[src/rtl/bcd_countdown_timer_if.sv]
// Control/status bundle for the BCD timer: preset/mode/load/button in, packed count and status out.
interface bcd_countdown_timer_if #(
  parameter int DIGITS = 2
);
  logic                  load;
  logic [4*DIGITS-1:0]   preset;
  logic                  mode;
  logic                  start_n;
  logic [4*DIGITS-1:0]   count;
  logic                  running;
  logic                  done;
  logic                  expired;

  modport master (output load, preset, mode, start_n,
                  input  count, running, done, expired);
  modport slave  (input  load, preset, mode, start_n,
                  output count, running, done, expired);
endinterface

[src/rtl/bcd_countdown_timer.sv]
// Multi-digit BCD down/up timer with prescaled tick, run/pause button and done/expired status.
module bcd_countdown_timer #(
  parameter int DIGITS  = 2,
  parameter int CLK_HZ  = 50000000,
  parameter int TICK_HZ = 1
) (
  input  logic                   clkin,
  input  logic                   reset,
  bcd_countdown_timer_if.slave   bus
);
  localparam int W   = 4*DIGITS;
  localparam int DIV = CLK_HZ/TICK_HZ;
  localparam int PW  = $clog2(DIV);
  localparam logic [PW-1:0] DIV_M1 = PW'(DIV-1);

  localparam logic [1:0] IDLE   = 2'd0;
  localparam logic [1:0] RUN    = 2'd1;
  localparam logic [1:0] PAUSED = 2'd2;
  localparam logic [1:0] DONE   = 2'd3;

  function automatic logic [W-1:0] sanit(input logic [W-1:0] p);
    logic [W-1:0] r;
    r = '0;
    for (int k = 0; k < DIGITS; k++)
      r[4*k +: 4] = (p[4*k +: 4] > 4'd9) ? 4'd9 : p[4*k +: 4];
    return r;
  endfunction

  // Ripple one BCD step from digit 0; carry/borrow continues only through 9s/0s.
  function automatic logic [W-1:0] bcd_step(input logic [W-1:0] v, input logic up);
    logic [W-1:0] r;
    logic         c;
    logic [3:0]   d;
    r = v;
    c = 1'b1;
    for (int k = 0; k < DIGITS; k++) begin
      d = v[4*k +: 4];
      if (c) begin
        if (up) begin
          if (d == 4'd9) r[4*k +: 4] = 4'd0;
          else begin r[4*k +: 4] = d + 4'd1; c = 1'b0; end
        end else begin
          if (d == 4'd0) r[4*k +: 4] = 4'd9;
          else begin r[4*k +: 4] = d - 4'd1; c = 1'b0; end
        end
      end
    end
    return r;
  endfunction

  logic [1:0]    state, state_n;
  logic [W-1:0]  cnt, cnt_n, target, end_val, stepped;
  logic [PW-1:0] presc, presc_n;
  logic          mode_q, exp_q, exp_n, tick;
  logic          s1, s2, s3, press;
  logic [1:0]    sv;

  // s3 only takes real samples once s2 holds a post-reset pin value, so a button
  // held low through reset cannot look like a fresh falling edge.
  always_ff @(posedge clkin) begin
    if (!reset) begin
      s1 <= 1'b1;
      s2 <= 1'b1;
      s3 <= 1'b0;
      sv <= 2'b00;
    end else begin
      s1 <= bus.start_n;
      s2 <= s1;
      s3 <= sv[1] ? s2 : 1'b0;
      sv <= {sv[0], 1'b1};
    end
  end

  assign press = s3 & ~s2;

  always_comb begin
    tick    = (state == RUN) && (presc == DIV_M1);
    end_val = mode_q ? target : '0;
    stepped = bcd_step(cnt, mode_q);
    state_n = state;
    cnt_n   = cnt;
    presc_n = presc;
    exp_n   = 1'b0;
    case (state)
      IDLE: if (press) begin
        if (cnt == end_val) begin
          state_n = DONE;
          exp_n   = 1'b1;
          presc_n = '0;
        end else state_n = RUN;
      end
      RUN: begin
        presc_n = tick ? '0 : presc + 1'b1;
        if (tick) cnt_n = stepped;
        if (tick && stepped == end_val) begin
          state_n = DONE;
          exp_n   = 1'b1;
          presc_n = '0;
        end else if (press) state_n = PAUSED;
      end
      PAUSED: if (press) state_n = RUN;
      DONE:    presc_n = '0;
      default: state_n = IDLE;
    endcase
  end

  always_ff @(posedge clkin) begin
    if (!reset || bus.load) begin
      state  <= IDLE;
      presc  <= '0;
      exp_q  <= 1'b0;
      mode_q <= bus.mode;
      target <= sanit(bus.preset);
      cnt    <= bus.mode ? '0 : sanit(bus.preset);
    end else begin
      state  <= state_n;
      presc  <= presc_n;
      exp_q  <= exp_n;
      cnt    <= cnt_n;
    end
  end

  assign bus.count   = cnt;
  assign bus.running = (state == RUN);
  assign bus.done    = (state == DONE);
  assign bus.expired = exp_q;
endmodule

[src/flat_wrapper.sv]
// flat-port wrapper written by rule: the top's interface ports become plain ports
module bcd_countdown_timer_flat 
#(
  parameter int DIGITS  = 2,
  parameter int CLK_HZ  = 50000000,
  parameter int TICK_HZ = 1
)
  (clkin, reset, bus_load, bus_preset, bus_mode, bus_start_n, bus_count, bus_running, bus_done, bus_expired);
  bcd_countdown_timer_if #(.DIGITS(DIGITS)) bus_i ();
  input  logic clkin;
  input  logic reset;
  input wire logic [$bits(bus_i.load)-1:0] bus_load;
  input wire logic [$bits(bus_i.preset)-1:0] bus_preset;
  input wire logic [$bits(bus_i.mode)-1:0] bus_mode;
  input wire logic [$bits(bus_i.start_n)-1:0] bus_start_n;
  output wire logic [$bits(bus_i.count)-1:0] bus_count;
  output wire logic [$bits(bus_i.running)-1:0] bus_running;
  output wire logic [$bits(bus_i.done)-1:0] bus_done;
  output wire logic [$bits(bus_i.expired)-1:0] bus_expired;
  assign bus_i.load = bus_load;
  assign bus_i.preset = bus_preset;
  assign bus_i.mode = bus_mode;
  assign bus_i.start_n = bus_start_n;
  assign bus_count = bus_i.count;
  assign bus_running = bus_i.running;
  assign bus_done = bus_i.done;
  assign bus_expired = bus_i.expired;
  bcd_countdown_timer #(.DIGITS(DIGITS), .CLK_HZ(CLK_HZ), .TICK_HZ(TICK_HZ)) u_core (.clkin(clkin), .reset(reset), .bus(bus_i));
endmodule
[config.mk]
export PLATFORM = asap7
export DESIGN_NAME = bcd_countdown_timer_flat
export DESIGN_NICKNAME = d
export VERILOG_FILES = /design/src/rtl/bcd_countdown_timer_if.sv /design/src/rtl/bcd_countdown_timer.sv /design/src/flat_wrapper.sv
export SDC_FILE = /design/constraint.sdc
export NUM_CORES = 1
export LEC_CHECK = 0
export BUFFER_PORTS_ARGS = -buffer_cell BUFx2_ASAP7_75t_R
export CORE_MARGIN = 1
export CORE_UTILIZATION = 65
export CORNER = BC
export CTS_CLUSTER_SIZE = 24
export DETAILED_ROUTE_END_ITERATION = 6
export GPL_ROUTABILITY_DRIVEN = 0
export GPL_TIMING_DRIVEN = 0
export PLACE_DENSITY = 0.87
export REMOVE_ABC_BUFFERS = 1
export SLEW_MARGIN = 20
export SYNTH_ARGS = -nofsm -noshare
export SYNTH_HDL_FRONTEND = slang
export SYNTH_SLANG_ARGS = --single-unit
[constraint.sdc]
# times in ps, capacitances in fF
create_clock -name clkin -period 590 [get_ports clkin]
set_input_delay 0 -clock clkin [delete_from_list [all_inputs] [get_ports clkin]]
set_output_delay 0 -clock clkin [all_outputs]
set_load 5 [all_outputs]
[Word level (Yosys, flattened, before mapping)]
Index checks and enable logic that the tools add are counted.
Storage, ports and cells
  bits of input ports: 13
  word-level logic and storage cells: 80
  register bits: 51
Operators by class
  mux-type cells: 33
  $lt $le $gt $ge: 2
  reduce and logical (&&, ||, !) cells: 15
  equality and inequality tests: 12
  add/subtract/negate cells: 5
  bitwise operators: 2
Operators with widths (count)
  26-bit 2-to-1 mux: 4
  26-bit one-hot mux with 3 select lines: 1
  8-bit 2-to-1 mux: 5
  4-bit 2-to-1 mux: 9
  26-bit by 1-bit adder with 26-bit output, second input constant: 1
  26-bit == test, second input constant: 1
  8-bit == test: 2
  2-bit 2-to-1 mux: 5
  4-bit by 1-bit adder with 4-bit output, second input constant: 2
  4-bit == test, second input constant: 2
  4-bit > comparator, second input constant: 2
  4-bit logical NOT: 2
  4-bit by 1-bit subtractor with 4-bit output, second input constant: 2
  1-bit 2-to-1 mux: 7
  2-bit by 1-bit inequality test with 1-bit output, second input constant: 3
  2-bit one-hot mux with 3 select lines: 1
  3-bit nonzero test: 2
  2-bit == test, second input constant: 2
  2-bit AND reduction: 2
  4-bit AND reduction: 1
  2-bit nonzero test: 2
  3-bit by 1-bit inequality test with 1-bit output, second input constant: 1
  3-bit AND reduction: 1
  2-bit by 1-bit == test with 1-bit output, second input constant: 1
  other kinds (7): 8

[Logic depth before layout (Yosys ltp)]
Gate-level depths: netlist of the first run.
  depth after elaboration: 8
  mapped depth: 10
  depth with buffers taken out: 8

[Worst setup path before layout of the first run]
No wires, ideal clock.
  path kind: reg-to-reg
  start: reg u_core.presc[3]
  end: reg u_core.presc[22]
  data arrival time: 271.0 ps
  stages on the path, launching flop included: 9
  path buffers: 0
  period minus slack after synthesis: 285.9 ps
  slack: 304.1 ps
  data required time: 575.1 ps
  cells stage by stage: DFFHQNx1 > OR5x2 > OR5x2 > OR5x1 > OR3x2 > NOR2x1 > XNOR2x2 > AO22x2 > AND2x4
Between the ends
  cells in the longest elaborated chain, start to end: 5
  elaborated cells between the ends (all ways): 7
  those cells by class: add/sub: 1; eq/ne: 1; mux: 3; reduce/logical: 2
RTL lines
  from (decl): RTL line bcd_countdown_timer.sv:53  | logic [PW-1:0] presc, presc_n;
  from (signal assigned): RTL line bcd_countdown_timer.sv:117  | presc <= presc_n;
  branches (longest 3 deep; another with 26-bit by 1-bit adder with 26-bit output)
  26-bit 2-to-1 mux (*): RTL line bcd_countdown_timer.sv:95  | if (tick && stepped == end_val) begin
  26-bit one-hot mux with 3 select lines (*): RTL line bcd_countdown_timer.sv:84  | case (state)
Mark *: on every way between the ends.
A chain may end at the register's enable or synchronous reset.

[Worst setup path after layout of the first run]
  start: reg u_core.mode_q
  end: reg u_core.presc[12]
Between the ends
  cells in the longest elaborated chain, start to end: 6
  elaborated cells between the ends (all ways): 12
  those cells by class: eq/ne: 3; mux: 7; reduce/logical: 2
RTL lines
  from (decl): RTL line bcd_countdown_timer.sv:54  | logic mode_q, exp_q, exp_n, tick;
  from (signal assigned): RTL line bcd_countdown_timer.sv:112  | mode_q <= bus.mode;
  4-bit 2-to-1 mux / 1-bit 2-to-1 mux (equally long branches): RTL line bcd_countdown_timer.sv:39  | if (up) begin
  4-bit 2-to-1 mux: RTL line bcd_countdown_timer.sv:38  | if (c) begin
  8-bit == test: RTL line bcd_countdown_timer.sv:95
  1-bit logical AND: RTL line bcd_countdown_timer.sv:95
  26-bit 2-to-1 mux: RTL line bcd_countdown_timer.sv:95
  26-bit one-hot mux with 3 select lines: RTL line bcd_countdown_timer.sv:84
Parallel ways exist; a longest one is shown, timed or not.

==> impl_metrics.tcl, run 1 <==
set metrics [dict create \
    start_kind "flop" \
    cts-resized-gates 0 \
    wl_m2_um 351 \
    max-slew-margin-rel 0.373 \
    layout-drive-gt1-share 0.346 \
    clock_path_buffers 2 \
    fill_cells 386 \
    totalNegativeSetupSlack_ps 0 \
    rows 31 \
    worstPathArrival_ps 442 \
    ys.flop_type "DFFHQNx1" \
    slew_viol_final 0 \
    crit_path_end_kind "flop" \
    seq_area_frac_synth 0.310 \
    grt_pass1_vias 3326 \
    start_util 0.672 \
    seqPwrFrac 0.529 \
    hp-class "input pin to flop" \
    grt_util_all_layers 0.0969 \
    power.switching_uw 91.5 \
    hold_violations 0 \
    crit_fanout 32 \
    startpoint "u_core.mode_q$_DFFE_PP_" \
    drt_iter0_drc 139 \
    multi_input_area_um2 29.4 \
    r2r_cells 7 \
    ir_drop_mv 1.26 \
    diodes 0 \
    vias_per_cell 7.39 \
    syn_avg_cell_area_um2 0.121 \
    p_int_uw 192 \
    die_area_um2 112 \
    pwr-share-comb 0.285 \
    clock.fmax_ghz 2.46 \
    die_w_um 10.6 \
    htreeDepth 2 \
    synth_warnings 1 \
    seq_area_um2 14.9 \
    synth.distinct_cells 38 \
    whs_ps 0.604 \
    grt_start_max_net_pins 33 \
    cts_tree "built" \
    setup_viol 0 \
    wl_m4_um 75 \
    reg2reg_to "u_core.presc[12]$_SDFFE_PP0P_" \
    total_power_uw 283 \
    clk_latency_ps 42 \
    critPathKind "flop to flop" \
    timing.reg2reg.setup_slack_ps 183 \
    ios 24 \
    p_leak_uw 0.0319 \
    num-nets-final 448 \
    final_area_um2 52.5 \
    clock_skew_ps 4.13 \
    cts.sinks 51 \
    vias 3663 \
    pwr-share-clk 0.186 \
    io_buffers 23 \
    die_height_um 10.6 \
    status "finished, final reports clean" \
    switching_share 0.323 \
    numCtsBuffers 5 \
    wl_per_cell_um 1.79 \
    cp-endpoint "u_core.presc[12]$_SDFFE_PP0P_" \
    layout_worst_path_cycle_share 0.690 \
    core_area_um2 71.4 \
    clkSlewWorstSetupHoldPaths_ps 31 \
    crit-reg2reg-launch "u_core.mode_q$_DFFE_PP_" \
    synth_area_um2 48.0 \
    maxCapViolCount 0 \
    detail-route-antenna-nets 0 \
    powerDensity_nw_per_um2 5390 \
    grt_pass1_wl_mm 1.46 \
    tightest_slew_ps 201 \
    postPlaceCellArea_um2 49.6 \
    drc_errors 0 \
    synth_seq_cells 51 \
    clockRootBuffer "BUFx2" \
    period_minus_slack_ps 407 \
    grt.overflow.total 0 \
    dr.pass1.iters 4 \
    routed_wl_um 889 \
    m3_length_um 447 \
    post-dp-hpwl_um 611 \
    syn_to_final_growth_pct 9.51 \
    required_ps 625 \
    rsz0062_at_grt "no" \
    synth_cells 396 \
    async_flop_share 0 \
]
## kinds of logic after synthesis
family / Yosys count / share of synthesized area
simple gates: 148 / 0.298
compound gates: 117 / 0.271
buf+inv: 67 / 0.0766
flops: 51 / 0.310
xor+xnor: 13 / 0.0438
## worst min path at each step
| stage | startpoint | end | slack (ps) | cells after the start |
|---|---|---|---|---|
| floorplan | reset | u_core.sv[0]$_DFF_P_ | -9 | 0 |
| global placement | bus_start_n | u_core.s1$_SDFF_PN1_ | 11 | 3 |
| detailed placement | reset | u_core.sv[0]$_DFF_P_ | 12 | 1 |
| CTS | bus_preset[6] | u_core.bus.count[6]$_DFFE_PP_ | 1 | 4 |
| global route | bus_preset[3] | u_core.target[2]$_DFFE_PP_ | 2 | 5 |
| finish | bus_preset[6] | u_core.bus.count[6]$_DFFE_PP_ | 0.6 | 4 |
## state kept, by name (all words and copies together), names as in the netlist
name / count
u_core.sv: 2
u_core.state: 2
u_core.bus.expired: 1
u_core.target: 8
u_core.mode_q: 1
u_core.presc: 26
u_core.s3: 1
u_core.bus.count: 8
u_core.s2: 1
u_core.s1: 1
## cells in the final DEF, fill, tap and decap left out, types with 5 or more instances in the layout
| cell | count |
|---|---|
| AO221x1 | 5 |
| NAND2x1 | 18 |
| AND2x2 | 16 |
| OA21x2 | 24 |
| AND3x1 | 25 |
| INVx1 | 42 |
| OR4x1 | 7 |
| OR2x2 | 5 |
| AO21x1 | 33 |
| BUFx2 | 63 |
| NOR2x1 | 21 |
| AOI21x1 | 8 |
| AND5x1 | 6 |
| OR3x1 | 19 |
| OR5x1 | 5 |
| DFFHQNx1 | 51 |
| OAI21x1 | 18 |
| OA211x2 | 12 |
| XNOR2x2 | 8 |
| AND4x1 | 8 |
| AO32x1 | 5 |
## per-stage QoR
step	util	std cells	setup slack, ps
2_1_floorplan	-	371	230
3_3_place_gp	0.695	456	192
3_5_place_dp	0.695	456	189
4_1_cts	0.736	496	191
5_1_grt	0.736	496	176
6_report	0.736	496	183
## synthesized netlist by cell type, types with 12 or more instances
cell / n / area [um^2]
AND3x1: 25 / 2.19
AO21x1: 33 / 2.89
OR3x1: 19 / 1.66
OA21x2: 24 / 2.45
DFFHQNx1: 51 / 14.9
OAI21x1: 18 / 2.10
AND2x2: 16 / 1.40
NAND2x1: 18 / 1.57
OA211x2: 12 / 1.40
INVx1: 42 / 1.84
NOR2x1: 21 / 1.84
BUFx2: 24 / 1.75
## power by group through the flow
stage	registers, uW	logic [uW]	clock network, uW
floorplan	153	63.8	0
global placement	154	73.9	0
detailed placement	154	74.7	0
CTS	150	80.1	52.3
global route	150	83.8	55.8
finish	150	80.8	52.7
## metal layers
metal  track usage  vias up  share of wire
M2           0.231     1983           0.39
M4          0.0207       16          0.084
M7               0        -              0
M5          0.0189        0          0.017
M1               -     1486              -
M6               0        0              0
M3           0.197      178           0.50
## worst max-delay path, stage by stage (launching register included)
cell	delay, ps
DFFHQNx1	117
INVx1	64
OA22x2	30
OR5x1	38
OA31x2	41
OR5x1	52
XOR2x2	30
AND2x2	14
## cell type report
cell class	count	share of cell area
flip-flops and latches	51	0.283
well taps	62	0.0344
clock buffers	6	0.00833
repair buffers	57	0.0791
inverters	42	0.0350
multi-input cells	278	0.560
## repair_timing
action | CTS | global route
hold buffers | 34 | 0
hold endpoints to repair | 21 | 0
setup buffers | 0 | 0
No activity file was read; power rests on OpenSTA's default activity.
==> inputs of run 2 (changes only) <==
--- a/config.mk
+++ b/config.mk
@@ -7,13 +7,13 @@
 export LEC_CHECK = 0
 export BUFFER_PORTS_ARGS = -buffer_cell BUFx2_ASAP7_75t_R
 export CORE_MARGIN = 1
-export CORE_UTILIZATION = 65
+export CORE_UTILIZATION = 61
 export CORNER = BC
 export CTS_CLUSTER_SIZE = 24
 export DETAILED_ROUTE_END_ITERATION = 6
 export GPL_ROUTABILITY_DRIVEN = 0
 export GPL_TIMING_DRIVEN = 0
-export PLACE_DENSITY = 0.87
+export PLACE_DENSITY = 0.82
 export REMOVE_ABC_BUFFERS = 1
 export SLEW_MARGIN = 20
 export SYNTH_ARGS = -nofsm -noshare
==> constraint.sdc (replaced) <==
# times in ps, capacitances in fF
create_clock -name clkin -period 420 [get_ports clkin]
set_input_delay 0 -clock clkin [delete_from_list [all_inputs] [get_ports clkin]]
set_output_delay 0 -clock clkin [all_outputs]
set_load 5 [all_outputs]
==> run 2 against run 1 <==
Wire length is 3.7% lower. Register-to-register slack worse by 170 ps. Largest power group unchanged. Count of clock-buffer cells in the layout stayed put. Highest routed layer unchanged. Global-route usage is 0.87 points lower. Non-clock buffer count stayed put. Via count is 1.0% lower. Hold slack better by 1.1 ps. Critical path type unchanged. First-iteration DRC count is 19% higher. Clock power is 39% higher.
==> impl_metrics.tcl, run 2 (synthesis gave the netlist of run 1 again) <==
set metrics [dict create \
    status "finished, final reports clean" \
    dr.pass1.iters 4 \
    core_area_um2 76.0 \
    dp_cells 458 \
    grt.overflow.total 0 \
    crit-reg2reg-launch "u_core.mode_q$_DFFE_PP_" \
    final_common_cell "BUFx2" \
    maxCapViolCount 0 \
    grt_pass1_vias 3205 \
    hold_start "bus_preset[3]" \
    layout_worst_path_cycle_share 0.969 \
    crit_path_end_kind "flop" \
    instances_no_fill 498 \
    start_kind "flop" \
    hold_violations 0 \
    vias_per_cell 7.28 \
    num-nets-final 448 \
    ios 24 \
    timing.reg2reg.setup_slack_ps 13 \
    wl_per_cell_um 1.72 \
    powerDensity_nw_per_um2 7540 \
    post-route-util 0.692 \
    grt_util_all_layers 0.0881 \
    crit_path_max_incr_delay_ps 119 \
    crit_top_cell "OR5x1" \
    totalNegativeSetupSlack_ps 0 \
    slew_viol_final 0 \
    die_w_um 10.9 \
    reg2reg_to "u_core.presc[12]$_SDFFE_PP0P_" \
    die_height_um 10.9 \
    total_power_uw 397 \
    worstPathArrival_ps 441 \
    vias 3626 \
    setup_viol 0 \
    ir_drop_mv 2.05 \
    cts_tree "built" \
    r2r_cells 7 \
    numCtsBuffers 5 \
    tightest_slew_ps 196 \
    post-dp-hpwl_um 597 \
    p_leak_uw 0.0319 \
    clkSlewWorstSetupHoldPaths_ps 30 \
    rsz0062_at_grt "no" \
    diodes 0 \
    crit_buf_inv 1 \
    required_ps 454 \
    regMostFlops "u_core.presc" \
    wl_m4_um 74 \
    syn_to_final_growth_pct 9.64 \
    min_path_cells 5 \
    fill_cells 418 \
    routed_wl_um 856 \
    crit_family "flip-flops" \
    drc_errors 0 \
    worstPathCellList "INVx1 > OA22x2 > OR5x1 > OA31x2 > OR5x1 > XOR2x2 > AND2x2" \
    largest_reg_flops 26 \
    layout-drive-gt1-share 0.346 \
    hp-class "input pin to flop" \
    detail-route-antenna-nets 0 \
    mostFrequentLayoutCells "63 x BUFx2, 51 x DFFHQNx1, 42 x INVx1" \
    clock_skew_ps 3.95 \
    clk_latency_ps 41 \
    grt_start_max_net_pins 33 \
    rows 32 \
    clock.fmax_ghz 2.46 \
    max-slew-margin-rel 0.387 \
    cts.sinks 51 \
    htreeDepth 2 \
    period_minus_slack_ps 407 \
    drt_iter0_drc 165 \
    die_area_um2 118 \
    start_util 0.631 \
    clock_path_buffers 2 \
    grt_pass1_wl_mm 1.42 \
    io_buffers 23 \
    critPathKind "flop to flop" \
    clockRootBuffer "BUFx2" \
    crit_fanout 32 \
    holdPathEnd "u_core.target[2]$_DFFE_PP_" \
    wl_m2_um 352 \
    cpMaxStageDelayCell "DFFHQNx1" \
    m3_length_um 415 \
]
## run 2: cell counts in the layout (fill, tap and decap cells not counted)
No cell type changed its count.
## run 2: repair_timing
action,4_1_cts,5_1_grt
gates resized for setup,0,0
setup endpoints to repair,0,0
setup buffers,0,0
endpoints found under the hold margin,21,0
hold buffers,34,0
## run 2: layout make-up
class,count,area (um^2),share of cell area
sequential,51,14.9,0.283
inverter,42,1.84,0.0349
tap,64,1.87,0.0355
clock buffer,6,0.437,0.00832
multi-input combinational,278,29.4,0.559
timing repair buffer,57,4.16,0.0790
## run 2: worst max-delay path by stage
stage | end | depth (start not counted) | from | slack, ps
floorplan | u_core.presc[12]$_SDFFE_PP0P_ | 7 | u_core.mode_q$_DFFE_PP_ | 60
global placement | u_core.presc[12]$_SDFFE_PP0P_ | 7 | u_core.mode_q$_DFFE_PP_ | 23
detailed placement | u_core.presc[12]$_SDFFE_PP0P_ | 7 | u_core.mode_q$_DFFE_PP_ | 19
CTS | u_core.presc[12]$_SDFFE_PP0P_ | 7 | u_core.mode_q$_DFFE_PP_ | 20
global route | u_core.presc[12]$_SDFFE_PP0P_ | 7 | u_core.mode_q$_DFFE_PP_ | 3
finish | u_core.presc[12]$_SDFFE_PP0P_ | 7 | u_core.mode_q$_DFFE_PP_ | 13
## run 2: report_power, final
group | switching [uW] | leakage [uW] | internal [uW]
clock | 53.8 | 0.000261 | 19.3
combinational | 53.1 | 0.0234 | 60.1
sequential | 20.4 | 0.00818 | 190
total | 127 | 0.0319 | 269
## run 2: metal layers
metal  global-route usage  vias to the layer above  share of wire
M1                      -                     1488              -
M2                  0.211                     1927           0.41
M3                  0.175                      193           0.48
M4                 0.0231                       18          0.086
M5                 0.0174                        0          0.015
M6                      0                        0              0
M7                      0                        -              0
## run 2: tightest hold or removal path: stages
cell,delay [ps]
BUFx2,10
BUFx2,14
INVx1,7
AND3x1,13
AO21x1,13
## run 2: stage by stage
| step | setup slack [ps] | area (um^2) | hold WS [ps] |
|---|---|---|---|
| global placement | 23.1 | 49.7 | 11.4 |
| global route | 2.97 | 52.6 | 0.954 |
| CTS | 19.7 | 52.6 | 0.899 |
| detailed placement | 19.3 | 49.7 | 11.4 |
| floorplan | 60.2 | 46.1 | -9.20 |
| finish | 13.1 | 52.6 | 1.67 |
==> inputs of run 3 (changes only) <==
--- a/config.mk
+++ b/config.mk
@@ -12,7 +12,7 @@
 export CTS_CLUSTER_SIZE = 24
 export DETAILED_ROUTE_END_ITERATION = 6
 export GPL_ROUTABILITY_DRIVEN = 0
-export GPL_TIMING_DRIVEN = 0
+export HOLD_SLACK_MARGIN = 8.0
 export PLACE_DENSITY = 0.82
 export REMOVE_ABC_BUFFERS = 1
 export SLEW_MARGIN = 20
==> run 3 against run 2 <==
Utilization grew 1.8 points. Via count grew 4.0%. Largest cell class unchanged. Count of clock-buffer cells in the layout is the same. Highest routed layer unchanged. Register-to-register slack gained 84 ps. Sequential share of layout area shrank 0.73 points. Die area is the same. Critical path type unchanged. Design area grew 2.7%.
==> impl_metrics.tcl, run 3 (synthesis gave the netlist of run 1 again) <==
set metrics [dict create \
    clock_path_buffers 2 \
    maxCapViolCount 0 \
    setup_viol 0 \
    core_area_um2 76.0 \
    instances_no_fill 511 \
    pwr-share-comb 0.277 \
    num-nets-final 459 \
    grt_pass1_wl_mm 1.52 \
    start_kind "flop" \
    cts_setup_buffers 0 \
    cts-resized-gates 0 \
    max-slew-margin-rel 0.522 \
    critPathKind "flop to flop" \
    clock_skew_ps 5.58 \
    wl_per_cell_um 1.79 \
    cts_tree "built" \
    ir_drop_mv 2.17 \
    crit_fanout 31 \
    final_common_cell "BUFx2" \
    numCtsBuffers 5 \
    p_int_uw 289 \
    rsz0062_at_grt "no" \
    grt_pass1_vias 3394 \
    diodes 0 \
    seqPwrFrac 0.482 \
    dr.pass1.iters 4 \
    crit_path_end_kind "flop" \
    clk_latency_ps 46 \
    drt_iter0_drc 135 \
    vias_per_cell 7.38 \
    fill_cells 418 \
    die_w_um 10.9 \
    layout_worst_path_cycle_share 0.768 \
    syn_to_final_growth_pct 12.6 \
    grt_start_max_net_pins 32 \
    mostFrequentLayoutCells "72 x BUFx2, 51 x DFFHQNx1, 42 x INVx1" \
    drc_errors 0 \
    worstPathArrival_ps 358 \
    layout-drive-gt1-share 0.365 \
    tightest_slew_ps 153 \
    start_util 0.631 \
    timing.reg2reg.setup_slack_ps 97 \
    slew_viol_final 0 \
    p_leak_uw 0.0328 \
    status "finished, final reports clean" \
    hold_violations 0 \
    die_area_um2 118 \
    clkSlewWorstSetupHoldPaths_ps 39 \
    pwr-share-clk 0.241 \
    dp_cells 459 \
    cts.sinks 51 \
    rows 32 \
    totalNegativeSetupSlack_ps 0 \
    grt.overflow.total 0 \
    ios 24 \
    regMostFlops "u_core.presc" \
    power.switching_uw 141 \
    period_minus_slack_ps 323 \
    routed_wl_um 914 \
    largest_reg_flops 26 \
    required_ps 456 \
    holdBufCountCts 44 \
    post-dp-hpwl_um 620 \
    clockRootBuffer "BUFx2" \
    switching_share 0.328 \
    grt_util_all_layers 0.0943 \
    clock.fmax_ghz 3.10 \
    powerDensity_nw_per_um2 7970 \
    die_height_um 10.9 \
    htreeDepth 2 \
    detail-route-antenna-nets 0 \
    io_buffers 23 \
    hp-class "input pin to flop" \
    vias 3772 \
]
==> run 3: final timing paths <==
kind | startpoint | to | cells after the start
worst min register to register | u_core.s1$_SDFF_PN1_ | u_core.s2$_SDFF_PN1_ | 1
worst max register to register | u_core.mode_q$_DFFE_PP_ | u_core.bus.expired$_SDFF_PP0_ | 9
worst min-delay path | reset | u_core.sv[0]$_DFF_P_ | 5
worst max-delay path | u_core.mode_q$_DFFE_PP_ | u_core.bus.expired$_SDFF_PP0_ | 9
==> run 3: stage by stage <==
step / hold slack [ps] / total power, uW / utilization / cell area (um^2) / setup WS, ps
5_1_grt: 9.13 / 441 / 0.710 / 54.0 / 91.6
2_1_floorplan: -9.20 / 304 / - / 46.1 / 60.2
3_5_place_dp: 11.2 / 322 / 0.654 / 49.8 / 105
4_1_cts: 9.78 / 429 / 0.710 / 54.0 / 105
3_3_place_gp: 11.2 / 321 / 0.654 / 49.8 / 110
6_report: 12.3 / 430 / 0.710 / 54.0 / 97.3
==> run 3: final cells by class <==
| class | count | area, um^2 | area share |
|---|---|---|---|
| clock inverters | 2 | 0.423 | 0.00783 |
| clock buffers | 6 | 0.598 | 0.0111 |
| well taps | 64 | 1.87 | 0.0346 |
| flip-flops and latches | 51 | 14.9 | 0.275 |
| inverters | 42 | 1.84 | 0.0340 |
| repair buffers | 68 | 4.97 | 0.0921 |
| multi-input cells | 278 | 29.4 | 0.545 |
==> run 3: worst max-delay path: stages (launching register included) <==
cell	delay (ps)
DFFHQNx1	44
BUFx3	31
OR3x1	35
AO21x1	33
AO221x1	33
AO221x1	29
XNOR2x2	23
AO32x1	20
AND5x1	30
OA211x2	21
==> run 3: power groups by stage <==
stage / clock, uW / sequential, uW / combinational [uW]
finish: 104 / 207 / 119
global route: 109 / 208 / 124
CTS: 104 / 207 / 118
detailed placement: 0 / 214 / 108
global placement: 0 / 213 / 107
floorplan: 0 / 214 / 89.6
==> run 3: routing by layer <==
layer	wire length, um	part of all wire	vias to the layer above	GRT usage
M4	78	0.085	20	0.0224
M5	10	0.011	0	0.0132
M1	-	-	1510	-
M2	359	0.39	2044	0.224
M7	0	0	-	0
M6	0	0	0	0
M3	466	0.51	198	0.195
